--- src/rtl/alu4_seq.sv ---
// Register-file sequencer feeding the 4-bit combinational ALU: fetch operands, capture, write back.
// Optional status flags are built when ALU4_SEQ_FLAGS_EN is defined.
module alu4_seq (
    input  logic       clk,
    input  logic       rst,
    input  logic       in_valid,
    output logic       in_ready,
    input  logic [3:0] in_op,
    input  logic [1:0] in_rd,
    input  logic [1:0] in_rs1,
    input  logic [1:0] in_rs2,
    input  logic       ld_en,
    input  logic [1:0] ld_addr,
    input  logic [3:0] ld_data,
    output logic [3:0] alu_a,
    output logic [3:0] alu_b,
    output logic [3:0] alu_op,
    input  logic [3:0] alu_x,
    input  logic [3:0] alu_y,
    output logic       out_valid,
    input  logic       out_ready,
    output logic [3:0] res_x,
    output logic [3:0] res_y,
    output logic       flag_z,
    output logic       flag_c
);

    typedef enum logic [1:0] {StIdle, StExec, StWb} state_e;

    state_e     state_q, state_d;
    logic [3:0] rf_q [4];
    logic [3:0] op_q;
    logic [1:0] rd_q, rs1_q, rs2_q;
    logic [3:0] res_x_q, res_y_q;
    logic       accept, capture, retire;

    always_comb begin
        state_d   = state_q;
        in_ready  = 1'b0;
        out_valid = 1'b0;
        alu_a     = 4'h0;
        alu_b     = 4'h0;
        alu_op    = 4'h0;
        accept    = 1'b0;
        capture   = 1'b0;
        retire    = 1'b0;
        unique case (state_q)
            StIdle: begin
                in_ready = 1'b1;
                if (in_valid) begin
                    accept  = 1'b1;
                    state_d = StExec;
                end
            end
            StExec: begin
                alu_a   = rf_q[rs1_q];
                alu_b   = rf_q[rs2_q];
                alu_op  = op_q;
                capture = 1'b1;
                state_d = StWb;
            end
            StWb: begin
                out_valid = 1'b1;
                if (out_ready) begin
                    retire  = 1'b1;
                    state_d = StIdle;
                end
            end
            default: state_d = StIdle;
        endcase
    end

    always_ff @(posedge clk) begin
        if (rst) begin
            state_q <= StIdle;
        end else begin
            state_q <= state_d;
        end
    end

    always_ff @(posedge clk) begin
        if (rst) begin
            rf_q    <= '{default: 4'h0};
            op_q    <= 4'h0;
            rd_q    <= 2'd0;
            rs1_q   <= 2'd0;
            rs2_q   <= 2'd0;
            res_x_q <= 4'h0;
            res_y_q <= 4'h0;
        end else begin
            if (accept) begin
                op_q  <= in_op;
                rd_q  <= in_rd;
                rs1_q <= in_rs1;
                rs2_q <= in_rs2;
            end
            if (capture) begin
                res_x_q <= alu_x;
                res_y_q <= alu_y;
            end
            if (ld_en) begin
                rf_q[ld_addr] <= ld_data;
            end
            // Later assignment wins, so writeback overrides a same-address external load.
            if (retire) begin
                rf_q[rd_q] <= res_x_q;
            end
        end
    end

    assign res_x = res_x_q;
    assign res_y = res_y_q;

`ifdef ALU4_SEQ_FLAGS_EN
    logic flag_z_q, flag_c_q;

    always_ff @(posedge clk) begin
        if (rst) begin
            flag_z_q <= 1'b0;
            flag_c_q <= 1'b0;
        end else if (retire) begin
            flag_z_q <= (res_x_q == 4'h0);
            // Carry/borrow only meaningful for add (14) and sub (15).
            if (op_q >= 4'd14) begin
                flag_c_q <= (res_y_q != 4'h0);
            end
        end
    end

    assign flag_z = flag_z_q;
    assign flag_c = flag_c_q;
`else
    assign flag_z = 1'b0;
    assign flag_c = 1'b0;
`endif

endmodule

--- config.mk ---
export PLATFORM = asap7
export DESIGN_NAME = alu4_seq
export DESIGN_NICKNAME = d
export VERILOG_FILES = /design/src/rtl/alu4_seq.sv
export SDC_FILE = /design/constraint.sdc
export NUM_CORES = 1
export LEC_CHECK = 0
export BUFFER_PORTS_ARGS = -buffer_cell BUFx2_ASAP7_75t_R
export CORE_ASPECT_RATIO = 1.4
export CORE_MARGIN = 2
export CORE_UTILIZATION = 30
export CORNER = TC
export DETAILED_ROUTE_END_ITERATION = 10
export HOLD_SLACK_MARGIN = 2.0
export PLACE_DENSITY_LB_ADDON = 0.12
export SKIP_LAST_GASP = 1
export SLEW_MARGIN = 20
export SYNTH_ARGS = -nofsm -noshare
export SYNTH_HDL_FRONTEND = slang
export SYNTH_SLANG_ARGS = --single-unit
--- constraint.sdc ---
# times in ps, capacitances in fF
create_clock -name clk -period 290 [get_ports clk]
set_input_delay 14.5 -clock clk [delete_from_list [all_inputs] [get_ports clk]]
set_output_delay 14.5 -clock clk [all_outputs]
set_load 5 [all_outputs]
--- asap7_excerpts/config.mk ---
# Excerpt of asap7/config.mk
# The design's config.mk overrides what is set with ?=.
export DONT_USE_CELLS          = *x1p*_ASAP7* *xp*_ASAP7*
export DONT_USE_CELLS          += SDF* ICG*
export MIN_ROUTING_LAYER       ?= M2
export MIN_CLK_ROUTING_LAYER   ?= M4
export MAX_ROUTING_LAYER       ?= M7
--- asap7_excerpts/tech.lef ---
# Excerpt of asap7/lef/asap7_tech_1x_201209.lef
LAYER M2
  TYPE ROUTING ;
  DIRECTION HORIZONTAL ;
  WIDTH 0.018 ;
  PITCH 0.045 0.036 ;
END M2
LAYER M3
  TYPE ROUTING ;
  DIRECTION VERTICAL ;
  PITCH 0.036 ;
  WIDTH 0.018 ;
END M3
LAYER M4
  TYPE ROUTING ;
  DIRECTION HORIZONTAL ;
  PITCH 0.048 ;
  WIDTH 0.024 ;
END M4
LAYER M5
  TYPE ROUTING ;
  DIRECTION VERTICAL ;
  PITCH 0.048 ;
  WIDTH 0.024 ;
END M5
LAYER M6
  TYPE ROUTING ;
  DIRECTION HORIZONTAL ;
  PITCH 0.064 ;
  WIDTH 0.032 ;
END M6
LAYER M7
  TYPE ROUTING ;
  DIRECTION VERTICAL ;
  PITCH 0.064 ;
  WIDTH 0.032 ;
  TYPE ROUTING ;
  DIRECTION VERTICAL ;
END M7
# Excerpt of asap7/lef/asap7sc7p5t_28_R_1x_220121a.lef
SITE asap7sc7p5t
  CLASS CORE ;
  SIZE 0.054 BY 0.270 ;
END asap7sc7p5t
--- asap7_excerpts/setRC.tcl ---
# Excerpt of asap7/setRC.tcl
# kohm/um and fF/um, for estimates until the routed wires are extracted.
set_layer_rc -layer M2 -resistance 4.62311E-02 -capacitance 1.84542E-01
set_layer_rc -layer M3 -resistance 3.63251E-02 -capacitance 1.53955E-01
set_layer_rc -layer M4 -resistance 2.03083E-02 -capacitance 1.89434E-01
set_layer_rc -layer M5 -resistance 1.93005E-02 -capacitance 1.71593E-01
set_layer_rc -layer M6 -resistance 1.18619E-02 -capacitance 1.76146E-01
set_layer_rc -layer M7 -resistance 1.25311E-02 -capacitance 1.47030E-01
set_wire_rc -signal -resistance 3.23151E-02 -capacitance 1.73323E-01
set_wire_rc -clock -resistance 5.13971E-02 -capacitance 1.44549E-01
--- asap7_excerpts/cells.lib ---
/* An excerpt, not the whole library; the values are those that the flow read. Cells: for some kinds
   of gate, the type with the most instances after synthesis of run 1. It also covers part of the
   worst setup path after synthesis of run 1. Delay tables are given for some arcs of that path, cut
   to the rows and columns near its slews and loads. Where several tables fit an arc's edges, the
   slowest sets its delay; tables that set no delay on this path are left out. Further tables are
   examples, with their first few index points only. All files have the units and conditions of the
   first. Other cells, attributes and tables are omitted. */
/* asap7/lib/NLDM/asap7sc7p5t_AO_RVT_TT_nldm_211120.lib.gz */
library (asap7sc7p5t_AO_RVT_TT_nldm_211120) {
  delay_model : table_lookup;
  capacitive_load_unit (1,ff);
  leakage_power_unit : "1pW";
  time_unit : "1ps";
  voltage_unit : "1V";
  nom_temperature : 25;
  nom_voltage : 0.7;
  operating_conditions (PVT_0P7V_25C) {
    process : 1;
    temperature : 25;
    voltage : 0.7;
  }
  lu_table_template (delay_template_7x7_x1) {
    variable_1 : input_net_transition;
    variable_2 : total_output_net_capacitance;
  }
  cell (AOI211x1_ASAP7_75t_R) {
    area : 0.17496;
    pin (Y) {
      direction : output;
      function : "(!A1 * !B * !C) + (!A2 * !B * !C)";
      timing () {
        related_pin : "B";
        timing_sense : negative_unate;
        timing_type : combinational;
        when : "(!A1 * A2 * !C)";
        cell_rise (delay_template_7x7_x1) {
          index_1 ("10, 20");
          index_2 ("0.72, 1.44");
          values ( \
            "14.2052, 18.4741", \
            "16.6929, 21.0094" \
          );
        }
      }
    }
    pin (A1) {
      direction : input;
      capacitance : 0.821352;
    }
    pin (A2) {
      direction : input;
      capacitance : 0.905058;
    }
    pin (B) {
      direction : input;
      capacitance : 0.880672;
    }
    pin (C) {
      direction : input;
      capacitance : 0.96419;
    }
  }
}
/* asap7/lib/NLDM/asap7sc7p5t_INVBUF_RVT_TT_nldm_220122.lib.gz */
library (asap7sc7p5t_INVBUF_RVT_TT_nldm_211120) {
  lu_table_template (delay_template_7x7_x1) {
    variable_1 : input_net_transition;
    variable_2 : total_output_net_capacitance;
  }
  cell (INVx1_ASAP7_75t_R) {
    area : 0.04374;
    pin (Y) {
      direction : output;
      function : "!A";
      timing () {
        related_pin : "A";
        timing_sense : negative_unate;
        timing_type : combinational;
        cell_fall (delay_template_7x7_x1) {
          index_1 ("20, 40");
          index_2 ("1.44, 2.88");
          values ( \
            "13.3743, 18.4017", \
            "17.8226, 24.5832" \
          );
        }
      }
    }
    pin (A) {
      direction : input;
      capacitance : 0.619928;
    }
  }
}
/* asap7/lib/NLDM/asap7sc7p5t_OA_RVT_TT_nldm_211120.lib.gz */
library (asap7sc7p5t_OA_RVT_TT_nldm_211120) {
  lu_table_template (delay_template_7x7_x1) {
    variable_1 : input_net_transition;
    variable_2 : total_output_net_capacitance;
  }
  power_lut_template (power_template_7x7_x1) {
    variable_1 : input_transition_time;
    variable_2 : total_output_net_capacitance;
  }
  cell (OA211x2_ASAP7_75t_R) {
    area : 0.11664;
    leakage_power () {
      value : 158.446;
    }
    pin (Y) {
      direction : output;
      function : "(A1 * B * C) + (A2 * B * C)";
      timing () {
        related_pin : "C";
        timing_sense : positive_unate;
        timing_type : combinational;
        when : "(A1 * A2 * B)";
        cell_fall (delay_template_7x7_x1) {
          index_1 ("10, 20, 40");
          index_2 ("1.44, 2.88");
          values ( \
            "38.6479, 42.7264", \
            "42.104, 46.1781", \
            "49.774, 53.8421" \
          );
        }
      }
      internal_power () {
        related_pin : "C";
        when : "(!A1 * A2 * B)";
        rise_power (power_template_7x7_x1) {
          index_1 ("5, 10, 20");
          index_2 ("1.44, 2.88, 5.76");
          values ( \
            "0.182451, 0.188444, 0.196101", \
            "0.18054, 0.186668, 0.194851", \
            "0.179179, 0.184837, 0.192528" \
          );
        }
      }
    }
    pin (A1) {
      direction : input;
      capacitance : 0.488092;
    }
    pin (A2) {
      direction : input;
      capacitance : 0.516908;
    }
    pin (B) {
      direction : input;
      capacitance : 0.393812;
    }
    pin (C) {
      direction : input;
      capacitance : 0.404454;
    }
  }
}
/* asap7/lib/NLDM/asap7sc7p5t_SEQ_RVT_TT_nldm_220123.lib */
library (asap7sc7p5t_SEQ_RVT_TT_nldm_220123) {
  lu_table_template (delay_template_7x7) {
    variable_1 : input_net_transition;
    variable_2 : total_output_net_capacitance;
  }
  power_lut_template (passive_power_template_7x1) {
    variable_1 : input_transition_time;
  }
  cell (DFFHQNx1_ASAP7_75t_R) {
    area : 0.2916;
    leakage_power () {
      value : 229.737;
    }
    pin (QN) {
      direction : output;
      function : "IQN";
      timing () {
        related_pin : "CLK";
        timing_sense : non_unate;
        timing_type : rising_edge;
        cell_rise (delay_template_7x7) {
          index_1 ("5, 10");
          index_2 ("1.44, 2.88");
          values ( \
            "51.7585, 59.6949", \
            "53.4897, 61.4278" \
          );
        }
      }
    }
    pin (CLK) {
      direction : input;
      capacitance : 0.474736;
      internal_power () {
        when : "(!D * !QN)";
        fall_power (passive_power_template_7x1) {
          index_1 ("5, 10");
          values ( \
            "0.573837, 0.570405" \
          );
        }
      }
    }
    pin (D) {
      direction : input;
      capacitance : 0.558822;
    }
    ff (IQN,IQNN) {
      clocked_on : "CLK";
      next_state : "!D";
    }
  }
}
/* asap7/lib/NLDM/asap7sc7p5t_SIMPLE_RVT_TT_nldm_211120.lib.gz */
library (asap7sc7p5t_SIMPLE_RVT_TT_nldm_211120) {
  lu_table_template (delay_template_7x7_x1) {
    variable_1 : input_net_transition;
    variable_2 : total_output_net_capacitance;
  }
  cell (NAND2x1_ASAP7_75t_R) {
    area : 0.08748;
    leakage_power () {
      value : 91.2355;
    }
    pin (Y) {
      direction : output;
      function : "(!A) + (!B)";
    }
    pin (A) {
      direction : input;
      capacitance : 0.990183;
    }
    pin (B) {
      direction : input;
      capacitance : 0.990331;
    }
  }
  cell (OR5x1_ASAP7_75t_R) {
    area : 0.11664;
    pin (Y) {
      direction : output;
      function : "(A) + (B) + (C) + (D) + (E)";
      timing () {
        related_pin : "C";
        timing_sense : positive_unate;
        timing_type : combinational;
        cell_fall (delay_template_7x7_x1) {
          index_1 ("10, 20, 40");
          index_2 ("1.44, 2.88");
          values ( \
            "48.6544, 55.9246", \
            "50.6988, 57.9767", \
            "54.5835, 61.8386" \
          );
        }
      }
    }
    pin (A) {
      direction : input;
      capacitance : 0.516661;
    }
    pin (B) {
      direction : input;
      capacitance : 0.469667;
    }
    pin (C) {
      direction : input;
      capacitance : 0.468006;
    }
    pin (D) {
      direction : input;
      capacitance : 0.468636;
    }
    pin (E) {
      direction : input;
      capacitance : 0.505944;
    }
  }
}
* Use of the excerpt's cells after synthesis of run 1 *
cells by type
  cell type                      number  total area (um2)
  OA211x2                        44      5.132
  DFFHQNx1                       36      10.498
  NAND2x1                        34      2.974
  INVx1                          28      1.225
  AOI211x1                       9       1.575
  OR5x1                          2       0.233
  types not in the excerpt (18)  85      8.558
  all cells                      238     30.195

* Worst setup path after synthesis of run 1, arc by arc *
Ideal clock, no wire load.

launch
  path kind = register -> register
  clock arrival at the launching flip-flop = 0.0 ps

arcs
  cell type  timing arc  transitions   input slew (ps)  fanout  load capacitance (fF)  arc delay (ps)  arrival at the output (ps)
  DFFHQNx1   CLK to QN   rise to rise  0.0              5       2.61                   56.5            56.5
  INVx1      A to Y      rise to fall  34.8             5       2.54                   21.5            77.9
  OR5x1      C to Y      fall to fall  24.6             4       1.70                   52.9            130.9
  OA211x2    C to Y      fall to fall  23.8             1       0.88                   42.0            172.8
  AOI211x1   B to Y      fall to rise  13.7             1       0.56                   14.2            187.0

end of the path
  data arrival time = 187.0 ps
  data required time = 269.6 ps
  setup slack = 82.6 ps

==> results_dict.tcl, run 1 <==
set metrics [dict create \
    syn_avg_cell_area_um2 0.127 \
    max_stage_delay_ps 96 \
    place_ws_ps 59.1 \
    die_x_um 12.5 \
    fin_setup_tns_ps 0 \
    crit_buf_inv 1 \
    coreArea_um2 97.8 \
    final_cells 386 \
    hold_class "in2reg" \
    synth_cell_type_count 24 \
    clk_pin_slew_ps 22 \
    critPathMaxFanout 17 \
    cts_inserted_buffers 5 \
    power.total_mw 0.351 \
    seq_area_frac_synth 0.348 \
    place.gp.congestion 0.547 \
    drc_errors 0 \
    timing.hold.ws_ps 3.38 \
    num_rows 43 \
    firstDrtPassIters 4 \
    vias 2425 \
    clock_skew_ps 2.58 \
    slew_headroom 0.622 \
    ioPinCount 53 \
    wire_per_inst_um 2.07 \
    detailed_place_hpwl_um 627 \
    clock-root-buffer "BUFx4" \
    cts_sinks 36 \
    start_util 0.309 \
    grt_max_degree 22 \
    crit_family "flip-flops" \
    endpoint_kind "output pin" \
    power.density_nw_per_um2 9390 \
    syn_inst 238 \
    synth-seq-cells 36 \
    vdd_drop_max_v 0.00219 \
    cts_tree "done" \
    maxCapViolCount 0 \
    clock_latency_ps 56 \
    regArea_um2 10.5 \
    dr.first_iter.drc_count 42 \
    cts_setup_buffers 0 \
    rsz0062_at_grt "no" \
    report.final.slew_viol_count 0 \
    nets 328 \
    outcome "finished clean" \
    clk_path_buf_depth 2 \
    multi_input_area_um2 16.7 \
    viasPerCell 6.28 \
    cpMaxStageDelayCell "DFFHQNx2" \
    path_cells "NAND2x1 -> OA211x2 -> OA21x2 -> BUFx2" \
    fin_crit_ps 272 \
    fp.dieArea_um2 198 \
    setup_violations 0 \
    area_delta_synth_final_pct 23.7 \
    setup_ws_ps 17.7 \
    p_leak_nw 31.2 \
    fin_crit_sh 0.939 \
    h-tree-depth 2 \
    overflow 0 \
    antenna_cells 0 \
    crit_type "reg2out" \
    grtUsageTotal 0.0506 \
    dp.cells 360 \
    fp.dieH_um 15.9 \
    worst_slew_pin_slew_ps 121 \
    portBuffers 50 \
    nFillCells 552 \
    fmax_mhz 3670 \
    cp.required_ps 276 \
    grt_first_pass_wirelength_um 1260 \
    yosysWarnings 1 \
    finalWirelength_um 798 \
    start_kind "flop" \
    cp.arrival_ps 258 \
    grt_pass1_vias 2397 \
    drive_gt1_frac 0.500 \
    drtAntennaViolNets 0 \
    hold_violations 0 \
    synth_area_um2 30.2 \
]
-- power by group --
part,total [mW],internal (mW),switching [mW]
Sequential,0.174,0.159,0.0144
Clock,0.0933,0.0442,0.0491
Combinational,0.0834,0.0410,0.0424
Total,0.351,0.245,0.106
-- cells by family (layout without fill, tap and decap cells) --
logic type,Yosys count,count (layout),share of synthesized area
AND/OR/NAND/NOR,71,71,0.219
AO/OA/AOI/OAI,80,80,0.332
flip-flops,36,36,0.348
buffers and inverters,50,111,0.100
other,1,2,0.00145
-- worst min-delay path: cells and delay by family --
kind                   cells  cell delay (ps)
AOI/OAI and AO/OA          1               14
buffers and inverters      2               44
-- cell usage after synthesis (all sizes together) --
cell    count  share of area
AND2        3          0.011
AND3        5          0.014
AND5        4          0.015
AO21        5          0.014
AOI211      9          0.052
AOI221      6          0.041
BUF        20          0.056
DFFHQN     36           0.35
INV        30          0.044
NAND2      36           0.11
NOR2        5          0.014
OA21       15          0.051
OA211      44           0.17
OAI21       1         0.0039
OR3        12          0.035
OR4         4          0.014
OR5         2         0.0077
TIELO       1         0.0014
-- what timing repair did --
item / in CTS / in global routing
hold buffers: 15 / 3
gates resized for setup: 2 / 2
endpoints found under the hold margin: 17 / 3
endpoints found under the setup margin: 8 / 8
cloned: 0 / 0
-- sequential cells by signal, summed over array words and instances (netlist names) --
name	count
rs1_q	2
res_y	4
rf_q	16
rs2_q	2
op_q	4
state_q	2
rd_q	2
res_x	4
-- cell type report --
class,instances,area share
multi-input cells,151,0.447
flip-flops and latches,36,0.282
repair buffers,73,0.144
well taps,86,0.0672
inverters,30,0.0359
clock buffers,8,0.0207
tie cells,2,0.00234
-- worst paths after layout --
| path | start | end | slack [ps] | cells past startpoint |
|---|---|---|---|---|
| worst max-delay path | rs2_q[1]$_SDFFE_PP0P_ | alu_b[1] | 18 | 4 |
| worst max register to register | rd_q[1]$_SDFFE_PP0P_ | rf_q[11]$_SDFF_PP0_ | 61 | 4 |
| worst min-delay path | rst | rf_q[8]$_SDFF_PP0_ | 3 | 3 |
| worst min register to register | res_x[2]$_SDFFE_PP0P_ | rf_q[2]$_SDFF_PP0_ | 72 | 1 |
-- stage by stage --
step | utilization | area [um^2]
4_1_cts | 0.379 | 37.0
5_1_grt | 0.382 | 37.3
6_report | 0.382 | 37.3
2_1_floorplan | - | 30.2
3_3_place_gp | 0.359 | 35.2
3_5_place_dp | 0.359 | 35.2
-- cell usage in the layout, fill, tap and decap left out, drive strengths merged, types with 6 or more instances in the layout --
cell	instances
AOI211	9
AOI221	6
BUF	81
DFFHQN	36
INV	30
NAND2	36
OA21	15
OA211	44
OR3	12
-- layer usage --
| layer | wire, um | GRT usage |
|---|---|---|
| M5 | 46 | 0.0204 |
| M3 | 430 | 0.116 |
| M6 | 0 | 0 |
| M4 | 52 | 0.0188 |
| M2 | 269 | 0.0885 |
| M7 | 0 | 0 |
Note: power is estimated with default switching activity, not from simulation.
==> run 2: changes to the inputs <==
==> constraint.sdc (replaced) <==
# times in ps, capacitances in fF
create_clock -name clk -period 305 [get_ports clk]
set_input_delay 15.25 -clock clk [delete_from_list [all_inputs] [get_ports clk]]
set_output_delay 15.25 -clock clk [all_outputs]
set_load 5 [all_outputs]
==> run 2 against run 1 <==
Compared with the run above:
- worst setup slack gained 6.7 ps
- worst hold slack gained 1.7 ps
- global-route usage shrank 0.059 points
- utilization shrank 0.34 points
- critical path type unchanged
- cell count shrank 0.78%
- highest routed layer unchanged
- critical path depth is the same
- final area shrank 0.90%
==> results_dict.tcl, run 2 (same netlist as run 1, synthesis figures left out) <==
set metrics [dict create \
    outcome "finished clean" \
    num_rows 43 \
    dr.first_iter.drc_count 81 \
    final_core_util 0.378 \
    power.density_nw_per_um2 8970 \
    coreArea_um2 97.8 \
    cp.arrival_ps 265 \
    viasPerCell 6.25 \
    r2r_end "rf_q[10]$_SDFF_PP0_" \
    regToRegStartpoint "state_q[0]$_SDFFE_PP0P_" \
    cpMaxStageDelayCell "DFFHQNx1" \
    reg2regPathDepth 4 \
    maxCapViolCount 0 \
    timing.hold.ws_ps 5.07 \
    worst_slew_pin_slew_ps 122 \
    drtAntennaViolNets 0 \
    vias 2395 \
    grt_max_degree 22 \
    setup_violations 0 \
    grt_first_pass_wirelength_um 1240 \
    die_x_um 12.5 \
    clock-root-buffer "BUFx4" \
    r2r_slack_ps 72 \
    hold_class "in2reg" \
    overflow 0 \
    report.final.slew_viol_count 0 \
    cts_inserted_buffers 5 \
    area_delta_synth_final_pct 22.6 \
    h-tree-depth 2 \
    crit_type "reg2out" \
    firstDrtPassIters 3 \
    path_cells "INVx2 -> AND2x2 -> OA21x2 -> BUFx2" \
    final_cell_mix "BUFx2, OA211x2, NAND2x1, DFFHQNx1, INVx1" \
    max_stage_delay_ps 78 \
    slew_headroom 0.619 \
    fin_setup_tns_ps 0 \
    fin_crit_sh 0.920 \
    fp.dieArea_um2 198 \
    hold_violations 0 \
    cts_setup_buffers 0 \
    start_util 0.309 \
    min-delay-start "in_rs2[1]" \
    min_to "rs2_q[1]$_SDFFE_PP0P_" \
    start_kind "flop" \
    endpoint_kind "output pin" \
    fp.dieH_um 15.9 \
    cp.required_ps 290 \
    vdd_drop_max_v 0.00255 \
    final_common_cell "BUFx2" \
    largest_reg_flops 16 \
    grtUsageTotal 0.0500 \
    grt_pass1_vias 2394 \
    detailed_place_hpwl_um 621 \
    finalWirelength_um 798 \
    clock_latency_ps 55 \
    clock_skew_ps 2.76 \
    largest_register "rf_q" \
    wire_per_inst_um 2.08 \
    clk_path_buf_depth 2 \
    fmax_mhz 3560 \
    p_leak_nw 30.7 \
    cts_sinks 36 \
    fin_crit_ps 281 \
    drive_gt1_frac 0.492 \
    antenna_cells 0 \
    place.gp.congestion 0.564 \
    critPathMaxFanout 17 \
    ioPinCount 53 \
    clk_pin_slew_ps 22 \
    rsz0062_at_grt "no" \
    cts_tree "done" \
    nets 325 \
    min_path_cells 3 \
    drc_errors 0 \
    portBuffers 50 \
]
-- run 2: power by group --
group          total [mW]  leakage [nW]  switching [mW]  internal (mW)
sequential          0.165          8.16          0.0139          0.152
combinational      0.0776          21.7          0.0397         0.0378
clock              0.0888         0.870          0.0467         0.0420
total               0.332          30.7           0.100          0.231
-- run 2: worst max-delay path: cells and delay by family (launching register included) --
| kind | cells | cell delay (ps) |
|---|---|---|
| compound gates | 1 | 31 |
| buf+inv | 2 | 50 |
| flops | 1 | 78 |
| simple gates | 1 | 48 |
-- run 2: what timing repair did --
item	4_1_cts	5_1_grt
hold buffers	17	1
endpoints found under the setup margin	0	7
endpoints found under the hold margin	26	1
resized for setup	0	2
-- run 2: area by class of cell --
cell class | count | area (um^2)
Fill cell | 549 | 60.8
Multi-Input combinational cell | 151 | 16.6
Sequential cell | 36 | 10.5
Timing Repair Buffer | 70 | 5.13
Tap cell | 86 | 2.51
Inverter | 30 | 1.34
Clock buffer | 8 | 0.773
Tie cell | 2 | 0.0875
-- run 2: metal layers --
layer / vias to the layer above / GRT usage / wire, um
M1: 964 / - / -
M2: 1277 / 0.0870 / 267
M3: 112 / 0.114 / 431
M4: 42 / 0.0217 / 59
M5: 0 / 0.0179 / 39
M6: 0 / 0 / 0
M7: - / 0 / 0
-- run 2: metrics by stage --
step	setup slack [ps]	total power, mW	cells	area [um^2]
4_1_cts	7.18	0.335	382	36.9
3_3_place_gp	72.1	0.245	357	34.9
6_report	24.5	0.332	383	37.0
5_1_grt	11.9	0.344	383	37.0
2_1_floorplan	97.2	0.229	239	30.2
3_5_place_dp	70.0	0.245	357	34.9
-- run 2: worst max path at each step --
stage / from / slack [ps] / cells past startpoint / end
finish: state_q[0]$_SDFFE_PP0P_ / 24 / 4 / alu_a[3]
global placement: state_q[0]$_SDFFE_PP0P_ / 72 / 4 / rf_q[10]$_SDFF_PP0_
global route: state_q[0]$_SDFFE_PP0P_ / 12 / 4 / alu_b[3]
CTS: rs1_q[1]$_SDFFE_PP0P_ / 7 / 4 / alu_a[0]
detailed placement: state_q[0]$_SDFFE_PP0P_ / 70 / 4 / rf_q[10]$_SDFF_PP0_
floorplan: rs1_q[1]$_SDFFE_PP0P_ / 97 / 5 / alu_a[0]
==> run 3: changes to the inputs <==
--- a/config.mk
+++ b/config.mk
@@ -6,12 +6,10 @@
 export NUM_CORES = 1
 export LEC_CHECK = 0
 export BUFFER_PORTS_ARGS = -buffer_cell BUFx2_ASAP7_75t_R
-export CORE_ASPECT_RATIO = 1.4
 export CORE_MARGIN = 2
 export CORE_UTILIZATION = 30
 export CORNER = TC
 export DETAILED_ROUTE_END_ITERATION = 10
-export HOLD_SLACK_MARGIN = 2.0
 export PLACE_DENSITY_LB_ADDON = 0.12
 export SKIP_LAST_GASP = 1
 export SLEW_MARGIN = 20
==> run 3 against run 2 <==
Compared with the run above:
- sequential power is essentially flat
- global-route usage shrank 0.47 points
- sequential share of layout area up 0.11 points
- non-clock buffer count unchanged
- sequential cell count unchanged
- highest routed layer unchanged
==> results_dict.tcl, run 3 (same netlist as run 1, synthesis figures left out) <==
set metrics [dict create \
    fin_crit_sh 0.911 \
    cts_sinks 36 \
    critPathMaxFanout 17 \
    grt_max_degree 22 \
    grtUsageTotal 0.0453 \
    vdd_drop_max_v 0.00271 \
    clock-root-buffer "BUFx2" \
    start_util 0.313 \
    detailed_place_hpwl_um 573 \
    worst_slew_pin_slew_ps 123 \
    final_common_cell "BUFx2" \
    fin_setup_tns_ps 0 \
    place_area_um2 34.6 \
    cp.arrival_ps 263 \
    slew_headroom 0.615 \
    cts_setup_buffers 0 \
    min-delay-start "in_op[3]" \
    fmax_mhz 3600 \
    multi_input_area_um2 16.6 \
    area_delta_synth_final_pct 21.9 \
    vias 2356 \
    design_area_um2 36.8 \
    drc_errors 0 \
    power.total_mw 0.349 \
    regToRegStartpoint "state_q[1]$_SDFFE_PP0P_" \
    final_cell_mix "BUFx2, OA211x2, DFFHQNx1" \
    min_path_cells 3 \
    num_rows 36 \
    final_core_util 0.381 \
    largest_register "rf_q" \
    clk_path_buf_depth 2 \
    cts_inserted_buffers 5 \
    fp.dieH_um 14.0 \
    outcome "finished clean" \
    antenna_cells 0 \
    fin_crit_ps 278 \
    r2r_slack_ps 67 \
    firstDrtPassIters 3 \
    grt_pass1_vias 2210 \
    hold_class "in2reg" \
    coreArea_um2 96.6 \
    wl_m4_um 65 \
    wire_per_inst_um 1.97 \
    h-tree-depth 2 \
    fp.dieArea_um2 197 \
    overflow 0 \
    wl_m3_um 311 \
    finalWirelength_um 726 \
    clock_latency_ps 54 \
    drive_gt1_frac 0.488 \
    min_to "op_q[3]$_SDFFE_PP0P_" \
    grt_first_pass_wirelength_um 1160 \
    nets 325 \
    drtAntennaViolNets 0 \
    clock_skew_ps 6.30 \
    setup_violations 0 \
    rsz0062_at_grt "no" \
    ioPinCount 53 \
    start_kind "flop" \
    report.final.slew_viol_count 0 \
    viasPerCell 6.38 \
    nFillCells 501 \
    largest_reg_flops 16 \
    p_leak_nw 31.0 \
    endpoint_kind "output pin" \
    dr.first_iter.drc_count 65 \
    die_x_um 14.0 \
    portBuffers 50 \
    place.gp.congestion 0.544 \
    maxCapViolCount 0 \
    hold_violations 0 \
    cp.required_ps 290 \
    wl_m2_um 327 \
    cts_tree "done" \
    place_ws_ps 66.8 \
    reg2regPathDepth 4 \
    setup_ws_ps 27.1 \
    power.density_nw_per_um2 9480 \
    regArea_um2 10.5 \
    clk_pin_slew_ps 35 \
    r2r_end "rf_q[10]$_SDFF_PP0_" \
    crit_type "reg2out" \
]
## run 3: changes by cell type in the layout (fill, tap and decap cells not counted)
cell / change
DFFHQNx2: -1
DFFHQNx1: +1
BUFx3: +1
BUFx4: -5
BUFx24: +1
BUFx2: +3
## run 3: metrics by stage
step,hold slack (ps),std cells
global route,1.02,369
detailed placement,46.8,344
finish,4.83,369
CTS,0.833,368
floorplan,17.1,239
global placement,47.1,344
## run 3: critical path, cell delays in order (launching register included)
cell and delay [ps]:
DFFHQNx2 100, NAND2x1 27, OA211x2 30, OA21x2 22, BUFx2 27
## run 3: worst max-delay path by stage
stage / start / endpoint / cells past startpoint
floorplan: rs1_q[1]$_SDFFE_PP0P_ / alu_a[0] / 5
global placement: state_q[1]$_SDFFE_PP0P_ / rf_q[10]$_SDFF_PP0_ / 4
detailed placement: state_q[1]$_SDFFE_PP0P_ / rf_q[10]$_SDFF_PP0_ / 4
CTS: rs1_q[1]$_SDFFE_PP0P_ / alu_a[2] / 4
global route: state_q[0]$_SDFFE_PP0P_ / alu_b[2] / 4
finish: rs1_q[1]$_SDFFE_PP0P_ / alu_a[3] / 4
## run 3: power breakdown
part / total [mW] / internal, mW / switching (mW)
clock: 0.107 / 0.0582 / 0.0486
sequential: 0.163 / 0.151 / 0.0116
combinational: 0.0794 / 0.0380 / 0.0414
## run 3: layout make-up
class,instances,area share
multi-input cells,151,0.452
flip-flops and latches,36,0.286
clock buffers,8,0.0269
inverters,30,0.0364
tie cells,2,0.00238
well taps,72,0.0570
repair buffers,70,0.140
## run 3: timing repair
item	CTS	global route
hold buffers	16	1
resized for setup	0	1
setup endpoints to repair	0	4
hold endpoints to repair	17	2
## run 3: routing by layer
layer  global-route usage  vias up  part of all wire
M7                      0        -                 0
M6                      0        0                 0
M5                 0.0111        0             0.029
M4                 0.0233       26             0.090
M3                 0.0800      104              0.43
M2                  0.108     1262              0.45
M1                      -      964                 -
